The PDK used here is IHP SG13G2 with a modified .lib file: the timing, capacitance and power values were changed, while the .lef, .gds and wire RC files are unchanged. All results below are for the modified .lib, and differ from what the original PDK gives.

===== src/rtl/bulls_cows_game_ctrl_if.sv =====
// bulls_cows_game_ctrl_if: guess/secret handshake, scorer link and status outputs of the game controller
interface bulls_cows_game_ctrl_if #(parameter int TRY_W = 4);
  logic [7:0] secret_in;
  logic secret_load;
  logic [7:0] guess_in;
  logic guess_valid;
  logic guess_ready;
  logic [7:0] s_out;
  logic [7:0] g_out;
  logic [1:0] bulls_in;
  logic [1:0] cows_in;
  logic result_valid;
  logic [1:0] result_bulls;
  logic [1:0] result_cows;
  logic guess_err;
  logic secret_err;
  logic [TRY_W-1:0] tries;
  logic win;
  logic lose;
  modport master (
    output secret_in, secret_load, guess_in, guess_valid, bulls_in, cows_in,
    input guess_ready, s_out, g_out, result_valid, result_bulls, result_cows,
    input guess_err, secret_err, tries, win, lose
  );
  modport slave (
    input secret_in, secret_load, guess_in, guess_valid, bulls_in, cows_in,
    output guess_ready, s_out, g_out, result_valid, result_bulls, result_cows,
    output guess_err, secret_err, tries, win, lose
  );
endinterface


===== src/rtl/bulls_cows_game_ctrl.sv =====
// bulls_cows_game_ctrl: holds secret/guess for the scorer, validates digits, counts tries, declares win/lose
module bulls_cows_game_ctrl #(
  parameter int MAX_TRIES = 8,
  parameter int TRY_W = 4
) (
  input logic clk,
  input logic rst,
  bulls_cows_game_ctrl_if.slave bus
);
  typedef enum logic [2:0] {IDLE, ARMED, SCORE, WIN, LOSE} state_t;
  state_t r_state, w_next;
  logic [7:0] r_s, r_g;
  logic [TRY_W-1:0] r_tries, w_tries_inc;
  logic [1:0] r_bulls, r_cows;
  logic r_result_valid, r_guess_err, r_secret_err;
  logic w_secret_ok, w_guess_ok, w_accept;
  function automatic logic digits_ok(input logic [7:0] d);
    return d[3:0] <= 4'd9 && d[7:4] <= 4'd9 && d[3:0] != d[7:4];
  endfunction
  assign w_secret_ok = digits_ok(bus.secret_in);
  assign w_guess_ok = digits_ok(bus.guess_in);
  assign w_accept = r_state == ARMED && bus.guess_valid;
  assign w_tries_inc = r_tries + 1'b1;
  always_ff @(posedge clk or posedge rst)
    if (rst) r_state <= IDLE;
    else r_state <= w_next;
  // a rejected load still aborts a pending score so it is never reported
  always_comb
    w_next = bus.secret_load ? ((w_secret_ok || r_state == SCORE) ? ARMED : r_state)
           : r_state == ARMED ? ((bus.guess_valid && w_guess_ok) ? SCORE : ARMED)
           : r_state == SCORE ? (bus.bulls_in == 2'd2 ? WIN
                                : w_tries_inc == TRY_W'(MAX_TRIES) ? LOSE : ARMED)
           : r_state;
  always_ff @(posedge clk or posedge rst)
    if (rst) begin
      r_s <= '0;
      r_g <= '0;
      r_tries <= '0;
      r_bulls <= '0;
      r_cows <= '0;
      r_result_valid <= 1'b0;
      r_guess_err <= 1'b0;
      r_secret_err <= 1'b0;
    end else begin
      r_result_valid <= 1'b0;
      r_guess_err <= 1'b0;
      r_secret_err <= 1'b0;
      if (bus.secret_load) begin
        if (w_secret_ok) begin
          r_s <= bus.secret_in;
          r_g <= '0;
          r_tries <= '0;
          r_bulls <= '0;
          r_cows <= '0;
        end else r_secret_err <= 1'b1;
      end else if (w_accept) begin
        if (w_guess_ok) r_g <= bus.guess_in;
        else r_guess_err <= 1'b1;
      end else if (r_state == SCORE) begin
        r_bulls <= bus.bulls_in;
        r_cows <= bus.cows_in;
        r_result_valid <= 1'b1;
        r_tries <= w_tries_inc;
      end
    end
  assign bus.guess_ready = r_state == ARMED;
  assign bus.s_out = r_s;
  assign bus.g_out = r_g;
  assign bus.result_valid = r_result_valid;
  assign bus.result_bulls = r_bulls;
  assign bus.result_cows = r_cows;
  assign bus.guess_err = r_guess_err;
  assign bus.secret_err = r_secret_err;
  assign bus.tries = r_tries;
  assign bus.win = r_state == WIN;
  assign bus.lose = r_state == LOSE;
endmodule


===== src/flat_wrapper.sv =====
// flat-port wrapper written by rule: the top's interface ports become plain ports
module bulls_cows_game_ctrl_flat 
#(
  parameter int MAX_TRIES = 8,
  parameter int TRY_W = 4
)
  (clk, rst, bus_secret_in, bus_secret_load, bus_guess_in, bus_guess_valid, bus_bulls_in, bus_cows_in, bus_guess_ready, bus_s_out, bus_g_out, bus_result_valid, bus_result_bulls, bus_result_cows, bus_guess_err, bus_secret_err, bus_tries, bus_win, bus_lose);
  bulls_cows_game_ctrl_if #(.TRY_W(TRY_W)) bus_i ();
  input logic clk;
  input logic rst;
  input wire logic [$bits(bus_i.secret_in)-1:0] bus_secret_in;
  input wire logic [$bits(bus_i.secret_load)-1:0] bus_secret_load;
  input wire logic [$bits(bus_i.guess_in)-1:0] bus_guess_in;
  input wire logic [$bits(bus_i.guess_valid)-1:0] bus_guess_valid;
  input wire logic [$bits(bus_i.bulls_in)-1:0] bus_bulls_in;
  input wire logic [$bits(bus_i.cows_in)-1:0] bus_cows_in;
  output wire logic [$bits(bus_i.guess_ready)-1:0] bus_guess_ready;
  output wire logic [$bits(bus_i.s_out)-1:0] bus_s_out;
  output wire logic [$bits(bus_i.g_out)-1:0] bus_g_out;
  output wire logic [$bits(bus_i.result_valid)-1:0] bus_result_valid;
  output wire logic [$bits(bus_i.result_bulls)-1:0] bus_result_bulls;
  output wire logic [$bits(bus_i.result_cows)-1:0] bus_result_cows;
  output wire logic [$bits(bus_i.guess_err)-1:0] bus_guess_err;
  output wire logic [$bits(bus_i.secret_err)-1:0] bus_secret_err;
  output wire logic [$bits(bus_i.tries)-1:0] bus_tries;
  output wire logic [$bits(bus_i.win)-1:0] bus_win;
  output wire logic [$bits(bus_i.lose)-1:0] bus_lose;
  assign bus_i.secret_in = bus_secret_in;
  assign bus_i.secret_load = bus_secret_load;
  assign bus_i.guess_in = bus_guess_in;
  assign bus_i.guess_valid = bus_guess_valid;
  assign bus_i.bulls_in = bus_bulls_in;
  assign bus_i.cows_in = bus_cows_in;
  assign bus_guess_ready = bus_i.guess_ready;
  assign bus_s_out = bus_i.s_out;
  assign bus_g_out = bus_i.g_out;
  assign bus_result_valid = bus_i.result_valid;
  assign bus_result_bulls = bus_i.result_bulls;
  assign bus_result_cows = bus_i.result_cows;
  assign bus_guess_err = bus_i.guess_err;
  assign bus_secret_err = bus_i.secret_err;
  assign bus_tries = bus_i.tries;
  assign bus_win = bus_i.win;
  assign bus_lose = bus_i.lose;
  bulls_cows_game_ctrl #(.MAX_TRIES(MAX_TRIES), .TRY_W(TRY_W)) u_core (.clk(clk), .rst(rst), .bus(bus_i));
endmodule

===== config.mk =====
export PLATFORM = ihp-sg13g2
export DESIGN_NAME = bulls_cows_game_ctrl_flat
export DESIGN_NICKNAME = d
export VERILOG_FILES = /design/src/rtl/bulls_cows_game_ctrl_if.sv /design/src/rtl/bulls_cows_game_ctrl.sv /design/src/flat_wrapper.sv
export SDC_FILE = /design/constraint.sdc
export NUM_CORES = 1
export LEC_CHECK = 0
export BUFFER_PORTS_ARGS = -buffer_cell sg13g2_buf_2
export CAP_MARGIN = 20
export CORE_UTILIZATION = 50
export DETAILED_ROUTE_END_ITERATION = 6
export LIB_FILES = /design/modified/sg13g2_stdcell_typ_1p20V_25C.lib
export PLACE_DENSITY = 0.9
export SETUP_SLACK_MARGIN = 0.2
export SKIP_CTS_REPAIR_TIMING = 1
export SLEW_MARGIN = 0
export SYNTH_ARGS = -nofsm -noshare
export SYNTH_HDL_FRONTEND = slang
export SYNTH_SLANG_ARGS = --single-unit

===== constraint.sdc =====
create_clock -name clk -period 2.18 [get_ports clk]
set_input_delay 0 -clock clk [delete_from_list [all_inputs] [get_ports clk]]
set_output_delay 0 -clock clk [all_outputs]
set_load 0.005 [all_outputs]

===== ihp-sg13g2_excerpts/config.mk =====
# Excerpt of ihp-sg13g2/config.mk
# A value set with ?= is a default, which the design's own settings replace.
export DONT_USE_CELLS += \
sg13g2_lgcp_1 \
sg13g2_sighold \
sg13g2_slgcp_1 \
sg13g2_dfrbp_2
export IO_PLACER_V ?= Metal2
export IO_PLACER_H ?= Metal3
export CORE_MARGIN ?= 17.5
export PLACE_DENSITY ?= 0.65
export MIN_ROUTING_LAYER    ?= Metal2
export MAX_ROUTING_LAYER    ?= Metal5

===== ihp-sg13g2_excerpts/tech.lef =====
# Excerpt of ihp-sg13g2/lef/sg13g2_tech.lef
LAYER Metal2
  TYPE ROUTING ;
  DIRECTION VERTICAL ;
  PITCH 0.48 ;
  WIDTH 0.20 ;
END Metal2
LAYER Metal3
  TYPE ROUTING ;
  DIRECTION HORIZONTAL ;
  PITCH 0.42 ;
  WIDTH 0.20 ;
END Metal3
LAYER Metal4
  TYPE ROUTING ;
  DIRECTION VERTICAL ;
  PITCH 0.48 ;
  WIDTH 0.20 ;
END Metal4
LAYER Metal5
  TYPE ROUTING ;
  DIRECTION HORIZONTAL ;
  PITCH 0.42 ;
  WIDTH 0.20 ;
END Metal5
# Excerpt of ihp-sg13g2/lef/sg13g2_stdcell.lef
SITE CoreSite
  CLASS CORE ;
  SIZE 0.48 BY 3.78 ;
END CoreSite

===== ihp-sg13g2_excerpts/setRC.tcl =====
# Excerpt of ihp-sg13g2/setRC.tcl
# kohm/um and pF/um, for estimates until the routed wires are extracted.
set_layer_rc -layer Metal2 -resistance 2.53519E-03 -capacitance 1.69121E-04
set_layer_rc -layer Metal3 -resistance 1.54329E-03 -capacitance 1.82832E-04
set_layer_rc -layer Metal4 -resistance 6.31424E-04 -capacitance 1.66454E-04
set_layer_rc -layer Metal5 -resistance 6.84051E-04 -capacitance 8.57431E-05
set_wire_rc -signal -resistance 2.07259E-03 -capacitance 1.73072E-04
set_wire_rc -clock -resistance 2.48603E-03 -capacitance 1.44812E-04

===== ihp-sg13g2_excerpts/modified/cells.lib =====
/* modified .lib (not the original values) */
/* Excerpt of the modified library that the flow read. It holds, for a selection of cell families,
   the type with the most instances after synthesis of the first run. It also covers part of the
   worst setup path after layout of the first run. Delay tables are given for some arcs of that
   path, cut to the rows and columns near its slews and loads. Of an arc's conditions, only those
   that set its delay on the path are kept. Further tables are examples, with their first few index
   points only. Other cells, attributes and tables are omitted. */
/* /design/modified/sg13g2_stdcell_typ_1p20V_25C.lib (modified) */
library (sg13g2_stdcell_typ_1p20V_25C) {
  delay_model : table_lookup;
  capacitive_load_unit (1,pf);
  leakage_power_unit : "1pW";
  time_unit : "1ns";
  voltage_unit : "1V";
  input_threshold_pct_fall : 50;
  input_threshold_pct_rise : 50;
  nom_voltage : 1.2;
  output_threshold_pct_fall : 50;
  output_threshold_pct_rise : 50;
  slew_lower_threshold_pct_fall : 20;
  slew_lower_threshold_pct_rise : 20;
  slew_upper_threshold_pct_fall : 80;
  slew_upper_threshold_pct_rise : 80;
  power_lut_template (POWER_7x7ds1) {
    variable_1 : input_transition_time;
    variable_2 : total_output_net_capacitance;
  }
  lu_table_template (TIMING_DELAY_7x7ds1) {
    variable_1 : input_net_transition;
    variable_2 : total_output_net_capacitance;
  }
  power_lut_template (passive_POWER_7x1ds1) {
    variable_1 : input_transition_time;
  }
  cell (sg13g2_a21o_1) {
    area : 12.7008;
    pin (X) {
      direction : "output";
      function : "((A1*A2)+B1)";
      max_capacitance : 0.3;
      timing () {
        related_pin : "B1";
        timing_sense : positive_unate;
        timing_type : combinational;
        when : "(A1 * !A2)";
        cell_rise (TIMING_DELAY_7x7ds1) {
          index_1 ("0.0186, 0.0966, 0.174");
          index_2 ("0.001, 0.0234");
          values ( \
            "0.0423151, 0.0953456", \
            "0.0695589, 0.123838", \
            "0.08656, 0.142706" \
          );
        }
      }
    }
    pin (A1) {
      direction : "input";
      capacitance : 0.00301651;
    }
    pin (A2) {
      direction : "input";
      capacitance : 0.00311615;
    }
    pin (B1) {
      direction : "input";
      capacitance : 0.00292111;
    }
  }
  cell (sg13g2_a21oi_1) {
    area : 9.072;
    cell_leakage_power : 62.9624;
    pin (Y) {
      direction : "output";
      function : "!((A1*A2)+B1)";
      max_capacitance : 0.3;
    }
    pin (A1) {
      direction : "input";
      capacitance : 0.00334545;
    }
    pin (A2) {
      direction : "input";
      capacitance : 0.00338493;
    }
    pin (B1) {
      direction : "input";
      capacitance : 0.0031949;
    }
  }
  cell (sg13g2_a221oi_1) {
    area : 14.5152;
    pin (Y) {
      direction : "output";
      function : "!((A1*A2)+(B1*B2)+C1)";
      max_capacitance : 0.3;
      timing () {
        related_pin : "A1";
        timing_sense : negative_unate;
        timing_type : combinational;
        when : "(A2 * B1 * !B2 * !C1)";
        cell_rise (TIMING_DELAY_7x7ds1) {
          index_1 ("0.0186, 0.0966");
          index_2 ("0.001, 0.0234, 0.039");
          values ( \
            "0.085432, 0.24588, 0.355937", \
            "0.10811, 0.27024, 0.38057" \
          );
        }
      }
    }
    pin (A1) {
      direction : "input";
      capacitance : 0.00329287;
    }
    pin (A2) {
      direction : "input";
      capacitance : 0.00333274;
    }
    pin (B1) {
      direction : "input";
      capacitance : 0.00324623;
    }
    pin (B2) {
      direction : "input";
      capacitance : 0.00335285;
    }
    pin (C1) {
      direction : "input";
      capacitance : 0.00317005;
    }
  }
  cell (sg13g2_and4_2) {
    area : 16.3296;
    cell_leakage_power : 108.988;
    pin (X) {
      direction : "output";
      function : "(A*B*C*D)";
      max_capacitance : 0.6;
      timing () {
        related_pin : "A";
        timing_sense : positive_unate;
        timing_type : combinational;
        cell_rise (TIMING_DELAY_7x7ds1) {
          index_1 ("0.0186, 0.0966, 0.174");
          index_2 ("0.001, 0.0468, 0.078");
          values ( \
            "0.160765, 0.273208, 0.326581", \
            "0.196875, 0.309565, 0.36328", \
            "0.228846, 0.3424, 0.396164" \
          );
        }
      }
    }
    pin (A) {
      direction : "input";
      capacitance : 0.00272972;
    }
    pin (B) {
      direction : "input";
      capacitance : 0.00286647;
    }
    pin (C) {
      direction : "input";
      capacitance : 0.00286395;
    }
    pin (D) {
      direction : "input";
      capacitance : 0.00287166;
    }
  }
  cell (sg13g2_buf_1) {
    area : 7.2576;
    cell_leakage_power : 67.2934;
    pin (X) {
      direction : "output";
      function : "A";
      max_capacitance : 0.3;
      timing () {
        related_pin : "A";
        timing_sense : positive_unate;
        timing_type : combinational;
        cell_fall (TIMING_DELAY_7x7ds1) {
          index_1 ("0.174, 0.3294, 0.6408");
          index_2 ("0.0234, 0.039");
          values ( \
            "0.11279, 0.13698", \
            "0.134266, 0.158391", \
            "0.163718, 0.187866" \
          );
        }
      }
    }
    pin (A) {
      direction : "input";
      capacitance : 0.00181071;
    }
  }
  cell (sg13g2_dfrbpq_1) {
    area : 48.9888;
    cell_leakage_power : 484.99;
    pin (Q) {
      direction : "output";
      function : "IQ";
      max_capacitance : 0.3;
      timing () {
        related_pin : "CLK";
        timing_sense : non_unate;
        timing_type : rising_edge;
        cell_rise (TIMING_DELAY_7x7ds1) {
          index_1 ("0.0186, 0.0966, 0.174");
          index_2 ("0.001, 0.0234, 0.039");
          values ( \
            "0.146933, 0.208263, 0.24898", \
            "0.18225, 0.24412, 0.284946", \
            "0.206379, 0.268135, 0.308951" \
          );
        }
      }
    }
    pin (CLK) {
      direction : "input";
      capacitance : 0.00299125;
      internal_power () {
        rise_power (passive_POWER_7x1ds1) {
          index_1 ("0.0186, 0.0966");
          values ( \
            "0.00950025, 0.00916803" \
          );
        }
      }
    }
    pin (D) {
      direction : "input";
      capacitance : 0.00153319;
    }
    pin (RESET_B) {
      direction : "input";
      capacitance : 0.00549359;
    }
    ff (IQ,IQN) {
      clear : "RESET_B'";
      clocked_on : "CLK";
      next_state : "D";
    }
  }
  cell (sg13g2_inv_1) {
    area : 5.4432;
    cell_leakage_power : 45.3623;
    pin (Y) {
      direction : "output";
      function : "!(A)";
      max_capacitance : 0.3;
      timing () {
        related_pin : "A";
        timing_sense : negative_unate;
        timing_type : combinational;
        cell_rise (TIMING_DELAY_7x7ds1) {
          index_1 ("0.0186, 0.0966");
          index_2 ("0.001, 0.0234");
          values ( \
            "0.0203591, 0.0840479", \
            "0.0394351, 0.126105" \
          );
        }
      }
    }
    pin (A) {
      direction : "input";
      capacitance : 0.00335492;
    }
  }
  cell (sg13g2_mux2_1) {
    area : 18.144;
    cell_leakage_power : 179.827;
    pin (X) {
      direction : "output";
      function : "(!S*A0)+(S*A1)";
      max_capacitance : 0.3;
      timing () {
        related_pin : "A0";
        timing_sense : positive_unate;
        timing_type : combinational;
        cell_rise (TIMING_DELAY_7x7ds1) {
          index_1 ("0.0186, 0.0966");
          index_2 ("0.001, 0.0234");
          values ( \
            "0.0536561, 0.101618", \
            "0.0777754, 0.125964" \
          );
        }
      }
      internal_power () {
        related_pin : "S";
        rise_power (POWER_7x7ds1) {
          index_1 ("0.0186, 0.0966");
          index_2 ("0.001, 0.0234, 0.039");
          values ( \
            "0.00526453, 0.00548527, 0.00550122", \
            "0.00521155, 0.0054211, 0.00545498" \
          );
        }
      }
    }
    pin (A0) {
      direction : "input";
      capacitance : 0.00244688;
    }
    pin (A1) {
      direction : "input";
      capacitance : 0.00253846;
    }
    pin (S) {
      direction : "input";
      capacitance : 0.00444427;
    }
  }
  cell (sg13g2_nand2_1) {
    area : 7.2576;
    cell_leakage_power : 73.9335;
    pin (Y) {
      direction : "output";
      function : "!(A*B)";
      max_capacitance : 0.3;
    }
    pin (A) {
      direction : "input";
      capacitance : 0.00230874;
    }
    pin (B) {
      direction : "input";
      capacitance : 0.0023825;
    }
  }
  cell (sg13g2_nand4_1) {
    area : 10.8864;
    pin (Y) {
      direction : "output";
      function : "!(A*B*C*D)";
      max_capacitance : 0.3;
      timing () {
        related_pin : "B";
        timing_sense : negative_unate;
        timing_type : combinational;
        cell_fall (TIMING_DELAY_7x7ds1) {
          index_1 ("0.0186, 0.0966");
          index_2 ("0.001, 0.0234, 0.039");
          values ( \
            "0.0448706, 0.156995, 0.234065", \
            "0.0611758, 0.177172, 0.25462" \
          );
        }
      }
      timing () {
        related_pin : "C";
        timing_sense : negative_unate;
        timing_type : combinational;
        cell_rise (TIMING_DELAY_7x7ds1) {
          index_1 ("0.0186, 0.0966, 0.174");
          index_2 ("0.001, 0.0234, 0.039");
          values ( \
            "0.0210525, 0.0616603, 0.0891141", \
            "0.0407547, 0.089203, 0.117213", \
            "0.0521704, 0.111742, 0.142403" \
          );
        }
      }
    }
    pin (A) {
      direction : "input";
      capacitance : 0.00229682;
    }
    pin (B) {
      direction : "input";
      capacitance : 0.00240827;
    }
    pin (C) {
      direction : "input";
      capacitance : 0.00242326;
    }
    pin (D) {
      direction : "input";
      capacitance : 0.00239947;
    }
  }
  cell (sg13g2_nor2_1) {
    area : 7.2576;
    cell_leakage_power : 58.0465;
    pin (Y) {
      direction : "output";
      function : "!(A+B)";
      max_capacitance : 0.3;
      timing () {
        related_pin : "A";
        timing_sense : negative_unate;
        timing_type : combinational;
        cell_rise (TIMING_DELAY_7x7ds1) {
          index_1 ("0.0186, 0.0966, 0.174");
          index_2 ("0.001, 0.0234");
          values ( \
            "0.0373336, 0.153896", \
            "0.0583934, 0.181596", \
            "0.0698365, 0.205764" \
          );
        }
      }
    }
    pin (A) {
      direction : "input";
      capacitance : 0.00243254;
    }
    pin (B) {
      direction : "input";
      capacitance : 0.00233525;
    }
  }
  cell (sg13g2_o21ai_1) {
    area : 9.072;
    cell_leakage_power : 65.8528;
    pin (Y) {
      direction : "output";
      function : "!((A1+A2)*B1)";
      max_capacitance : 0.3;
      timing () {
        related_pin : "A1";
        timing_sense : negative_unate;
        timing_type : combinational;
        cell_rise (TIMING_DELAY_7x7ds1) {
          index_1 ("0.0186, 0.0966");
          index_2 ("0.001, 0.0234, 0.039");
          values ( \
            "0.0688467, 0.230336, 0.340914", \
            "0.0982087, 0.263713, 0.374582" \
          );
        }
      }
      internal_power () {
        related_pin : "B1";
        rise_power (POWER_7x7ds1) {
          index_1 ("0.0186, 0.0966");
          index_2 ("0.001, 0.0234, 0.039");
          values ( \
            "0.00141543, 0.00184466, 0.00183829", \
            "0.00128725, 0.0016474, 0.00167997" \
          );
        }
      }
    }
    pin (A1) {
      direction : "input";
      capacitance : 0.00289953;
    }
    pin (A2) {
      direction : "input";
      capacitance : 0.00287292;
    }
    pin (B1) {
      direction : "input";
      capacitance : 0.00276028;
    }
  }
  cell (sg13g2_or2_1) {
    area : 9.072;
    cell_leakage_power : 50.5538;
    pin (X) {
      direction : "output";
      function : "(A+B)";
      max_capacitance : 0.3;
      timing () {
        related_pin : "A";
        timing_sense : positive_unate;
        timing_type : combinational;
        cell_rise (TIMING_DELAY_7x7ds1) {
          index_1 ("0.0186, 0.0966, 0.174");
          index_2 ("0.001, 0.0234");
          values ( \
            "0.040584, 0.0880855", \
            "0.0673419, 0.11522", \
            "0.0845978, 0.133102" \
          );
        }
      }
    }
    pin (A) {
      direction : "input";
      capacitance : 0.00261688;
    }
    pin (B) {
      direction : "input";
      capacitance : 0.00243495;
    }
  }
  cell (sg13g2_xnor2_1) {
    area : 14.5152;
    pin (Y) {
      direction : "output";
      function : "!(A^B)";
      max_capacitance : 0.3;
      timing () {
        related_pin : "B";
        timing_sense : positive_unate;
        timing_type : combinational;
        when : "A";
        cell_fall (TIMING_DELAY_7x7ds1) {
          index_1 ("0.0186, 0.0966, 0.174");
          index_2 ("0.001, 0.0234");
          values ( \
            "0.0791339, 0.179509", \
            "0.114354, 0.217383", \
            "0.137223, 0.241525" \
          );
        }
      }
    }
    pin (A) {
      direction : "input";
      capacitance : 0.00505961;
    }
    pin (B) {
      direction : "input";
      capacitance : 0.00457948;
    }
  }
  cell (sg13g2_xor2_1) {
    area : 14.5152;
    cell_leakage_power : 90.5603;
    pin (X) {
      direction : "output";
      function : "(A^B)";
      max_capacitance : 0.3;
    }
    pin (A) {
      direction : "input";
      capacitance : 0.00517074;
    }
    pin (B) {
      direction : "input";
      capacitance : 0.00462205;
    }
  }
}

(results with the modified .lib)
After elaboration in Yosys (flattened, before gate mapping):

Index checks and enable logic that the tools add are counted.

* order comparisons: 4
* equality and inequality tests: 11
* muxes and demuxes: 30
* add/sub/neg operators: 1
* reduce and logical (&&, ||, !) cells: 15

Operators with widths (count)
* $mux W8: 4
* $mux W3: 6
* $le A4 B4 Y1 const B: 4
* $mux W2: 8
* $mux W4: 4
* $mux W1: 8
* $ne A4 B4 Y1: 2
* $eq A3 B2 Y1 const B: 2
* $logic_and A1 B1 Y1: 6
* $reduce_and A3 Y1: 2
* $reduce_bool A2 Y1: 3
* $add A4 B1 Y4 const B: 1
* $eq A4 B4 Y1 const B: 1
* $ne A2 B1 Y1 const B: 2
* $reduce_and A2 Y1: 2
* $eq A3 B1 Y1 const B: 1
* $eq A3 B3 Y1 const B: 1
* $reduce_bool A3 Y1: 1
* $eq A2 B2 Y1 const B: 1
* $ne A2 B2 Y1 const B: 1
* $logic_or A1 B1 Y1: 1

* word-level logic and storage cells: 70
* bits in registers: 30
* output and inout port bits: 30
* input bits: 24

Depth between registers and ports, before layout:

Gate-level depths: netlist of the first run.

* depth in word-level cells: 7
* depth in mapped cells: 7
* mapped depth without buffers: 7

Worst setup path before layout of the first run:

Ideal clock, no wire load.

* kind: flip-flop to flip-flop
* start: register u_core.r_state[0]
* end: register u_core.r_state[0]
* library setup time: 0.108 ns
* data arrival time: 0.649 ns
* cell stages (with the launch flop): 6
* buffers on the path: 0
* clock period less this slack: 0.757 ns
* required time: 2.072 ns
* setup slack: 1.423 ns
* path through: dfrbpq_1 > inv_1 > nor4_1 > a21oi_1 > a221oi_1 > a21o_1

* longest elaborated chain between the ends: 4
* elaborated cells on any way between the ends: 8
* classes of those cells: eq/ne (3); mux (2); reduce/logical (3)

Ends and longest elaborated chain
* start, declared: RTL line bulls_cows_game_ctrl.sv:11 `state_t r_state, w_next;`
* start signal, assigned: RTL line bulls_cows_game_ctrl.sv:26 `else r_state <= w_next;`
* $eq A3 B2 Y1: RTL line bulls_cows_game_ctrl.sv:29, bulls_cows_game_ctrl.sv:31
* $logic_or A1 B1 Y1: RTL line bulls_cows_game_ctrl.sv:29 `w_next = bus.secret_load ? ((w_secret_ok || r_state == SCORE) ? ARMED : r_state)`
* $ne A2 B1 Y1 (no line)
* $reduce_and A2 Y1 (no line)

Parallel ways exist; a longest one is shown, timed or not.
A chain may end at the register's enable or synchronous reset.

Worst setup path after layout of the first run:

* start: input port bus_secret_in[4]
* end: register u_core.r_state[0]

* longest elaborated chain between the ends: 6
* elaborated cells on any way between the ends: 7
* classes of those cells: order compare (1); eq/ne (2); reduce/logical (4)

Ends and longest elaborated chain
* start, declared: RTL line flat_wrapper.sv:11 `input wire logic [$bits(bus_i.secret_in)-1:0] bus_secret_in;`
* $le A4 B4 Y1: RTL line bulls_cows_game_ctrl.sv:18 `return d[3:0] <= 4'd9 && d[7:4] <= 4'd9 && d[3:0] != d[7:4];`
* $logic_and A1 B1 Y1: RTL line bulls_cows_game_ctrl.sv:18
* $logic_and A1 B1 Y1 (*): RTL line bulls_cows_game_ctrl.sv:18
* $logic_or A1 B1 Y1 (*): RTL line bulls_cows_game_ctrl.sv:29
* $ne A2 B1 Y1 (no line) (*)
* $reduce_and A2 Y1 (no line) (*)

Every way passes the cells marked *; elsewhere a longest branch is shown, timed or not.

Use of the excerpt's cells after synthesis of the first run:

Instances and area
* dfrbpq_1: count 30, area 1469.7 µm²
* o21ai_1: count 20, area 181.4 µm²
* inv_1: count 17, area 92.5 µm²
* nand2_1: count 12, area 87.1 µm²
* nor2_1: count 9, area 65.3 µm²
* mux2_1: count 8, area 145.2 µm²
* xor2_1: count 6, area 87.1 µm²
* xnor2_1: count 4, area 58.1 µm²
* nand4_1: count 3, area 32.7 µm²
* a21oi_1: count 3, area 27.2 µm²
* buf_1: count 3, area 21.8 µm²
* a221oi_1: count 2, area 29.0 µm²
* and4_2: count 1, area 16.3 µm²
* a21o_1: count 1, area 12.7 µm²
* or2_1: count 1, area 9.1 µm²
* types not in the excerpt (10): count 23, area 246.8 µm²
* all cells: count 143, area 2581.9 µm²

Cell delays on the worst setup path of the routed design of the first run:

Loads are pin plus wire capacitance. Wire resistance can move a delay away from a plain table lookup.

* kind: input port to flip-flop
* input arrival: 0.0000 ns

Arcs
* dlygate4sd3_1: pins A -> X, transitions fall -> fall, input wire delay 0.0000 ns, input transition 0.0000 ns, fanout 1, output load 0.0027 pF, cell delay 0.2447 ns
* buf_2: pins A -> X, transitions fall -> fall, input wire delay 0.0000 ns, input transition 0.0250 ns, fanout 2, output load 0.0087 pF, cell delay 0.0513 ns
* xnor2_1: pins B -> Y, transitions fall -> fall, input wire delay 0.0000 ns, input transition 0.0182 ns, fanout 1, output load 0.0060 pF, cell delay 0.1013 ns
* nand4_1: pins C -> Y, transitions fall -> rise, input wire delay 0.0001 ns, input transition 0.0602 ns, fanout 3, output load 0.0137 pF, cell delay 0.0568 ns
* nand4_1: pins B -> Y, transitions rise -> fall, input wire delay 0.0002 ns, input transition 0.0508 ns, fanout 6, output load 0.0292 pF, cell delay 0.1938 ns
* buf_1: pins A -> X, transitions fall -> fall, input wire delay 0.0001 ns, input transition 0.2157 ns, fanout 7, output load 0.0309 pF, cell delay 0.1299 ns
* a221oi_1: pins A1 -> Y, transitions fall -> rise, input wire delay 0.0005 ns, input transition 0.0712 ns, fanout 1, output load 0.0048 pF, cell delay 0.1278 ns
* a21o_1: pins B1 -> X, transitions rise -> rise, input wire delay 0.0000 ns, input transition 0.1022 ns, fanout 1, output load 0.0032 pF, cell delay 0.0760 ns

* data arrival time: 0.9827 ns
* required time: 2.2087 ns
* setup slack: 1.2260 ns

(results with the modified .lib)
==> flow_summary.yaml, run 1 <==
yosys:
  netlist_area_um2: 2580
  ys_seq_elements: 30
  synth_cell_type_count: 25
  yosysWarnings: 1
  synth.area.top_cells: "dfrbpq_1 (57%), o21ai_1 (7.0%), mux2_1 (5.6%), inv_1 (3.6%), nand2_1 (3.4%)"
  yosys.area.top_type: "dfrbpq_1"
  syn_avg_cell_area_um2: 18.1
  synth_top_area_share_pct: 56.9
  yosysSeqAreaShare_pct: 56.9
  syn_nets: 167
  syn_inst: 143
grt:
  grt_pass1_wl_um: 8110
  grt_pass1_vias: 1287
  grt_max_degree: 9
  antenna_found_initial: 0
  grt_use_total_pct: 6.74
  grt.overflow.total: 0
cts:
  clk_latency_ns: 0.14
  cts_tree: "built"
  cts_sinks: 30
  max-clock-path-buffers: 2
  cts_max_level: 3
  root_buffer: "buf_4"
  clk_pin_slew_worst_paths_ns: 0.02
  cts_buffers: 9
timing:
  slew_headroom_pct: 91.2
  fmax_ghz: 1.05
  setup_viol: 0
  drv_fanout: 0
  finClkSkew_ns: 0.00222
  worstMarginPinSlew_ns: 0.221
  rsz0062_at_grt: "false"
  setup_tns_ns: 0
  timing.hold.ws_ns: 0.00624
  hold_viol_final: 0
  finalCritPeriodShare_pct: 43.8
  finalMaxSlewViolations: 0
  fin_crit_ns: 0.954
drt:
  dr.first_iter.drc_count: 94
  drt-metal2-wl_um: 2550
  wl_um: 5180
  vias_per_cell: 5.61
  drc: 0
  wl_metal4_um: 154
  first_pass_iters: 4
  detail_route.wl_per_cell_um: 24.4
  ant_nets: 0
  top_layer: "Metal4"
  via_count: 1190
  wl_metal3_um: 2480
final_layout:
  num_antenna_cells: 0
  nets: 236
  stdcell_count: 212
  area_delta_synth_final_pct: 26.5
  final_layout_size_suffix_gt1_share_pct: 31.6
floorplanning:
  io_pins: 54
  coreArea_um2: 4870
  well_tap_count: 0
  start_util_pct: 53.1
  fp.dieW_um: 107
  rows: 18
  dieHeight_um: 107
  dieArea_um2: 11400
place:
  gp_congestion: 0.528
  io_buffers: 53
  hpwlAfterDp_um: 4220
  dp.cells: 198
critical_path:
  worst-setup-path-type: "input port to flip-flop"
  cp-end-kind: "flip-flop"
  critPathLaunchType: "input port"
  cp_max_fo: 7
  critPathRequiredTime_ns: 2.21
  critical_path_arrival_ns: 0.98
flow_run:
  drv_cap: 0
outcome:
  status: "complete, no violations"
pwr:
  power_leakage_nw: 87.7
  ir_drop_mv: 3.59
  power_density_nw_per_um2: 400
hold_path:
  hp-class: "input port to flip-flop"
[worst max-delay path: stages]
cell	delay, ns
dlygate4sd3_1	0.24
buf_2	0.05
xnor2_1	0.10
nand4_1	0.06
nand4_1	0.19
buf_1	0.13
a221oi_1	0.13
a21o_1	0.08
[area by class of cell]
class | count | area [um^2]
clock buffers | 11 | 160
inverters | 17 | 92.5
flip-flops and latches | 30 | 1470
repair buffers | 64 | 588
fillers | 233 | 1600
multi-input cells | 90 | 956
[logic make-up after synthesis]
family	Yosys count	synth area share (%)
mux	8	5.62
flops	30	56.9
xor+xnor	10	5.62
compound gates	26	9.70
buf+inv	23	6.04
simple gates	46	16.1
[synthesized netlist by cell type (all sizes together)]
library cell / instances
and2: 1
dfrbpq: 30
a221oi: 2
or2: 1
nand3: 9
nand2: 12
nor4: 3
a21o: 1
xor2: 6
xnor2: 4
nand2b: 2
inv: 17
nand4: 3
mux2: 8
nor3: 4
buf: 6
a21oi: 3
o21ai: 20
nor2b: 1
and4: 1
nor2: 9
[layer usage]
layer,track usage [%],vias to the layer above
Metal5,0,-
Metal3,10.8,20
Metal4,0.214,0
Metal1,-,644
Metal2,16.7,526
[report_power, final]
group          switching, mW  total (mW)  internal (mW)
registers             0.0469       0.829          0.782
clock network          0.125       0.241          0.116
logic                  0.134       0.237          0.103
total                  0.306        1.31           1.00
[flip-flops by register name, indices dropped and copies added (netlist names)]
signal	cells
u_core.bus.guess_err	1
u_core.bus.g_out	8
u_core.bus.result_cows	2
u_core.bus.tries	4
u_core.bus.s_out	8
u_core.r_state	3
u_core.bus.secret_err	1
u_core.bus.result_valid	1
u_core.bus.result_bulls	2
[stage by stage]
stage	util [%]	instance area [um^2]	total power [mW]	setup slack, ns
floorplan	-	2580	0.944	1.42
global placement	62.8	3060	1.06	1.37
detailed placement	62.8	3060	1.07	1.31
CTS	66.1	3220	1.32	1.33
global route	67.1	3270	1.39	1.17
finish	67.1	3270	1.31	1.23
[worst paths after layout]
| check | startpoint | end | slack, ns | cells past startpoint |
|---|---|---|---|---|
| hold reg to reg | u_core.bus.result_cows[1] | u_core.bus.result_cows[1] | 0.26 | 2 |
| hold / removal | bus_guess_in[5] | u_core.bus.g_out[5] | 0.006 | 3 |
| setup reg to reg | u_core.r_state[0] | u_core.r_state[0] | 1.30 | 5 |
| min in group asynchronous | rst | u_core.bus.g_out[4] | 0.08 | 2 |
| setup / recovery | bus_secret_in[4] | u_core.r_state[0] | 1.23 | 8 |
| max in group asynchronous | rst | u_core.bus.result_cows[0] | 1.76 | 4 |
[layout by cell type, fill, tap and decap left out, drive strengths merged, types with 4 or more instances in the layout]
master,count
buf,72
dfrbpq,30
o21ai,20
inv,17
nand2,12
nor2,9
nand3,9
mux2,8
xor2,6
xnor2,4
nor3,4
(Power assumes the default switching activity.)
==> inputs of run 2 (changes only) <==
ABC_AREA = 1   (was not set)
PLACE_DENSITY = 0.89   (was 0.9)
clock period = 1 ns   (was 2.18 ns; I/O delays follow)
(results with the modified .lib)
==> run 2 against run 1 <==
Non-clock buffer count rose by 12; highest routed layer unchanged; critical path type is now flip-flop to flip-flop; clock skew rose by 0.00092 ns; combinational power rose by 130%; largest cell class unchanged.
==> flow_summary.yaml, run 2 <==
timing:
  timing.hold.ws_ns: 0.0112
  setup_tns_ns: 0
  finalCritPeriodShare_pct: 75.2
  slew_headroom_pct: 91.7
  rsz0062_at_grt: "true"
  setup_viol: 0
  finalMaxSlewViolations: 0
  hold_viol_final: 0
  fmax_ghz: 1.33
  fin_crit_ns: 0.752
  finClkSkew_ns: 0.00314
  worstMarginPinSlew_ns: 0.208
  final.setup.worst_slack_ns: 0.248
  drv_fanout: 0
critical_path:
  cp_max_fo: 8
  cp_slowest_stage_delay_ns: 0.18
  crit_chain: "inv_2 > nand3_1 > nor2_2 > inv_2 > buf_2 > o21ai_1"
  r2r_cells: 6
  critPathLaunchType: "flip-flop"
  crit_path_top_delay_cell: "dfrbpq_2"
  cp_common_cell: "inv_2"
  worst-setup-path-type: "flip-flop to flip-flop"
  critPathRequiredTime_ns: 1.00
  regToRegEndpoint: "u_core.bus.result_cows[1]"
  r2r_setup_slack_ns: 0.25
  critical_path_arrival_ns: 0.76
  cp-end-kind: "flip-flop"
  timing.rr.start: "u_core.r_state[0]"
pwr:
  power_density_nw_per_um2: 796
  power_leakage_nw: 96.6
  ir_drop_mv: 7.17
hold_path:
  hp-class: "input port to flip-flop"
  hold_end: "u_core.bus.s_out[7]"
  hold_start: "bus_secret_in[7]"
  hold_depth: 2
grt:
  grt_pass1_vias: 1494
  grt_pass1_wl_um: 8830
  grt_use_total_pct: 6.65
  grt.overflow.total: 0
  antenna_found_initial: 0
  grt_max_degree: 9
yosys:
  yosysSeqAreaShare_pct: 51.4
  yosysWarnings: 1
  syn_inst: 200
  syn_nets: 224
  netlist_area_um2: 2860
  synth_flop_cell: "dfrbpq_1"
  synth_cell_type_count: 22
  synth_top_area_share_pct: 51.4
  synth.area.top_cells: "dfrbpq_1 (51%), nand2_1 (20%), nand3_1 (7.0%), inv_1 (4.4%), o21ai_1 (3.5%)"
  synthTopCellsByCount: "nand2_1 (77), dfrbpq_1 (30), inv_1 (23)"
  syn_avg_cell_area_um2: 14.3
  ys_seq_elements: 30
  yosys.area.top_type: "dfrbpq_1"
  yosysMostFrequentCell: "nand2_1"
drt:
  vias_per_cell: 5.13
  dr.first_iter.drc_count: 72
  via_count: 1448
  detail_route.wl_per_cell_um: 20.3
  first_pass_iters: 4
  drc: 0
  wl_um: 5740
  ant_nets: 0
cts:
  cts_tree: "built"
  root_buffer: "buf_4"
  cts_sinks: 30
  cts_max_level: 3
  clk_pin_slew_worst_paths_ns: 0.03
  cts_buffers: 9
  max-clock-path-buffers: 2
  clk_latency_ns: 0.14
floorplanning:
  well_tap_count: 0
  coreArea_um2: 5410
  rows: 19
  fp.dieW_um: 111
  io_pins: 54
  dieHeight_um: 111
  start_util_pct: 52.8
  dieArea_um2: 12200
final_layout:
  n_fill_cell: 276
  nets: 306
  area_delta_synth_final_pct: 28.9
  post-route-util_pct: 68.1
  final_layout_size_suffix_gt1_share_pct: 28.0
  final_area_um2: 3690
  num_antenna_cells: 0
  mostFrequentLayoutCell: "nand2_1"
  final_cell_mix: "nand2_1 (77), buf_2 (56), dfrbpq_1 (28)"
flow_run:
  drv_cap: 0
outcome:
  status: "complete, no violations"
place:
  place_area_um2: 3330
  place_ws_ns: 0.198
  io_buffers: 53
  hpwlAfterDp_um: 4440
  gp_congestion: 0.492
run 2: worst max path at each step:
stage / to / depth (start not counted) / startpoint / slack, ns
4_1_cts: u_core.bus.result_cows[1] / 6 / u_core.r_state[2] / 0.19
3_3_place_gp: u_core.bus.result_cows[1] / 6 / u_core.r_state[2] / 0.26
6_report: u_core.bus.result_cows[1] / 6 / u_core.r_state[0] / 0.25
5_1_grt: u_core.bus.result_cows[1] / 6 / u_core.r_state[0] / 0.17
3_5_place_dp: u_core.bus.result_cows[1] / 6 / u_core.r_state[2] / 0.20
2_1_floorplan: u_core.bus.g_out[0] / 1 / rst / 0.25
run 2: per-stage QoR:
step | total power, mW | cells
4_1_cts | 2.92 | 268
5_1_grt | 3.12 | 282
6_report | 2.93 | 282
3_3_place_gp | 2.35 | 257
2_1_floorplan | 2.10 | 200
3_5_place_dp | 2.38 | 257
run 2: kinds of logic (layout without fill, tap and decap cells):
family / after synthesis / after routing / synth area share [%]
AOI/OAI and AO/OA: 14 / 14 / 4.57
xor gates and xnor gates: 1 / 1 / 0.508
buffers and inverters: 36 / 118 / 9.45
DFF: 30 / 30 / 51.4
muxes: 3 / 3 / 1.90
and+or+nand+nor: 116 / 116 / 32.2
run 2: critical path, delay by kind of cell, from the launching register on:
family	cells	cell delay [ns]
flops	1	0.18
simple gates	2	0.17
buf+inv	3	0.15
compound gates	1	0.12
run 2: layout make-up:
cell class	count	area (um^2)	share of cell area, %
clock buffer	11	160	4.33
inverter	31	191	5.17
multi-input combinational	134	1120	30.4
sequential	30	1470	40.0
timing repair buffer	76	744	20.2
run 2: routing by layer:
metal	wire length, um	vias up	part of all wire, %	global-route usage (%)
Metal2	3210	607	56	17.0
Metal5	0	-	0	0
Metal1	-	811	-	-
Metal4	161	0	2.8	0.157
Metal3	2370	30	41	10.3
run 2: power breakdown:
| group | total, mW | switching, mW | internal [mW] |
|---|---|---|---|
| clock | 0.536 | 0.283 | 0.253 |
| combinational | 0.554 | 0.317 | 0.237 |
| sequential | 1.84 | 0.119 | 1.73 |
==> inputs of run 3 (changes only) <==
clock period = 0.8 ns   (was 1 ns; I/O delays follow)
(results with the modified .lib)
==> run 3 against run 2 <==
First-iteration DRC count rose by 25%; worst setup slack worse by 0.17 ns; clock power rose by 39%; critical path type unchanged; critical endpoint is now u_core.bus.tries[3]; largest cell class unchanged; largest power group unchanged.
==> flow_summary.yaml, run 3 (synthesis gave the netlist of run 2 again) <==
outcome:
  status: "complete, no violations"
final_layout:
  num_antenna_cells: 0
  mostFrequentLayoutCell: "nand2_1"
  nets: 326
  final_layout_size_suffix_gt1_share_pct: 32.2
  stdcell_count: 307
  post-route-util_pct: 72.8
  area_delta_synth_final_pct: 37.9
  final_cell_mix: "nand2_1 (66), buf_2 (57), buf_1 (33)"
drt:
  ant_nets: 0
  dr.first_iter.drc_count: 90
  vias_per_cell: 5.13
  drc: 0
  via_count: 1574
  first_pass_iters: 5
  detail_route.wl_per_cell_um: 20.6
  wl_um: 6330
critical_path:
  critPathRequiredTime_ns: 0.81
  regToRegEndpoint: "u_core.bus.tries[3]"
  timing.rr.start: "u_core.r_state[2]"
  cp_slowest_stage_delay_ns: 0.18
  r2r_setup_slack_ns: 0.08
  r2r_cells: 7
  cp_max_fo: 5
  worst-setup-path-type: "flip-flop to flip-flop"
  critPathLaunchType: "flip-flop"
  crit_chain: "inv_4 > nand3_1 > nor2_2 > inv_2 > buf_1 > buf_2 > o21ai_1"
  cp_num_buf_inv: 4
  cp-end-kind: "flip-flop"
  crit_path_top_delay_cell: "dfrbpq_2"
  critical_path_arrival_ns: 0.73
  critPathTopFamily: "buffers and inverters"
timing:
  setup_viol: 0
  finalMaxSlewViolations: 0
  finClkSkew_ns: 0.00580
  rsz0062_at_grt: "true"
  fmax_ghz: 1.39
  hold_viol_final: 0
  slew_headroom_pct: 94.4
  finalCritPeriodShare_pct: 90.1
  fin_crit_ns: 0.721
  setup_tns_ns: 0
  drv_fanout: 0
  timing.hold.ws_ns: 0.0121
  worstMarginPinSlew_ns: 0.141
grt:
  grt_use_total_pct: 6.61
  grt_pass1_wl_um: 8840
  grt_pass1_vias: 1417
  grt.overflow.total: 0
  grt_max_degree: 9
  antenna_found_initial: 0
flow_run:
  drv_cap: 0
cts:
  cts_buffers: 9
  cts_max_level: 3
  clk_pin_slew_worst_paths_ns: 0.03
  cts_sinks: 30
  cts_tree: "built"
  max-clock-path-buffers: 2
  clk_latency_ns: 0.14
  root_buffer: "buf_4"
floorplanning:
  dieArea_um2: 12200
  dieHeight_um: 111
  start_util_pct: 52.8
  coreArea_um2: 5410
  fp.dieW_um: 111
  io_pins: 54
  well_tap_count: 0
  rows: 19
hold_path:
  hold_start: "bus_secret_in[0]"
  hold_depth: 2
  hp-class: "input port to flip-flop"
  hold_end: "u_core.bus.s_out[0]"
place:
  dp.cells: 263
  gp_congestion: 0.496
  io_buffers: 53
  hpwlAfterDp_um: 4560
pwr:
  ir_drop_mv: 6.92
  power_leakage_nw: 85.9
  power_density_nw_per_um2: 975
## run 3: area by class of cell
type	count	area [um^2]
Inverter	31	203
Multi-Input combinational cell	134	1160
Fill cell	272	1470
Sequential cell	30	1480
Timing Repair Buffer	96	905
Clock buffer	16	196
## run 3: how the worst max path moves through the flow
stage	from	slack, ns	to	depth (start not counted)
after floorplan	u_core.r_state[1]	0.18	u_core.bus.g_out[0]	8
after global placement	u_core.r_state[1]	0.11	u_core.bus.g_out[0]	8
after detailed placement	u_core.r_state[1]	0.07	u_core.bus.g_out[3]	8
after CTS	u_core.r_state[2]	0.06	u_core.bus.result_bulls[0]	6
after global routing	u_core.r_state[2]	0.02	u_core.bus.tries[3]	7
final	u_core.r_state[2]	0.08	u_core.bus.tries[3]	7
## run 3: worst reg2reg max path, stage delays in order, from the launching register on
cell      delay (ns)
dfrbpq_2        0.18
inv_4           0.03
nand3_1         0.08
nor2_2          0.08
inv_2           0.06
buf_1           0.05
buf_2           0.05
o21ai_1         0.07
## run 3: metrics by stage
stage / worst slack (ns) / power (mW) / area, um^2
after floorplan: 0.179 / 2.63 / 2860
after global placement: 0.112 / 2.96 / 3380
after detailed placement: 0.0722 / 3.00 / 3380
after CTS: 0.0602 / 3.75 / 3570
after global routing: 0.0151 / 4.07 / 3940
final: 0.0793 / 3.85 / 3940
## run 3: per-layer routing
layer	vias to the layer above	wire length (um)	track usage (%)
Metal5	-	0	0
Metal3	45	2430	9.42
Metal1	854	-	-
Metal4	0	252	0
Metal2	675	3650	18.2
## run 3: where the power goes
group | switching, mW | internal [mW] | total [mW]
Sequential | 0.133 | 2.16 | 2.30
Combinational | 0.469 | 0.336 | 0.805
Clock | 0.383 | 0.361 | 0.743
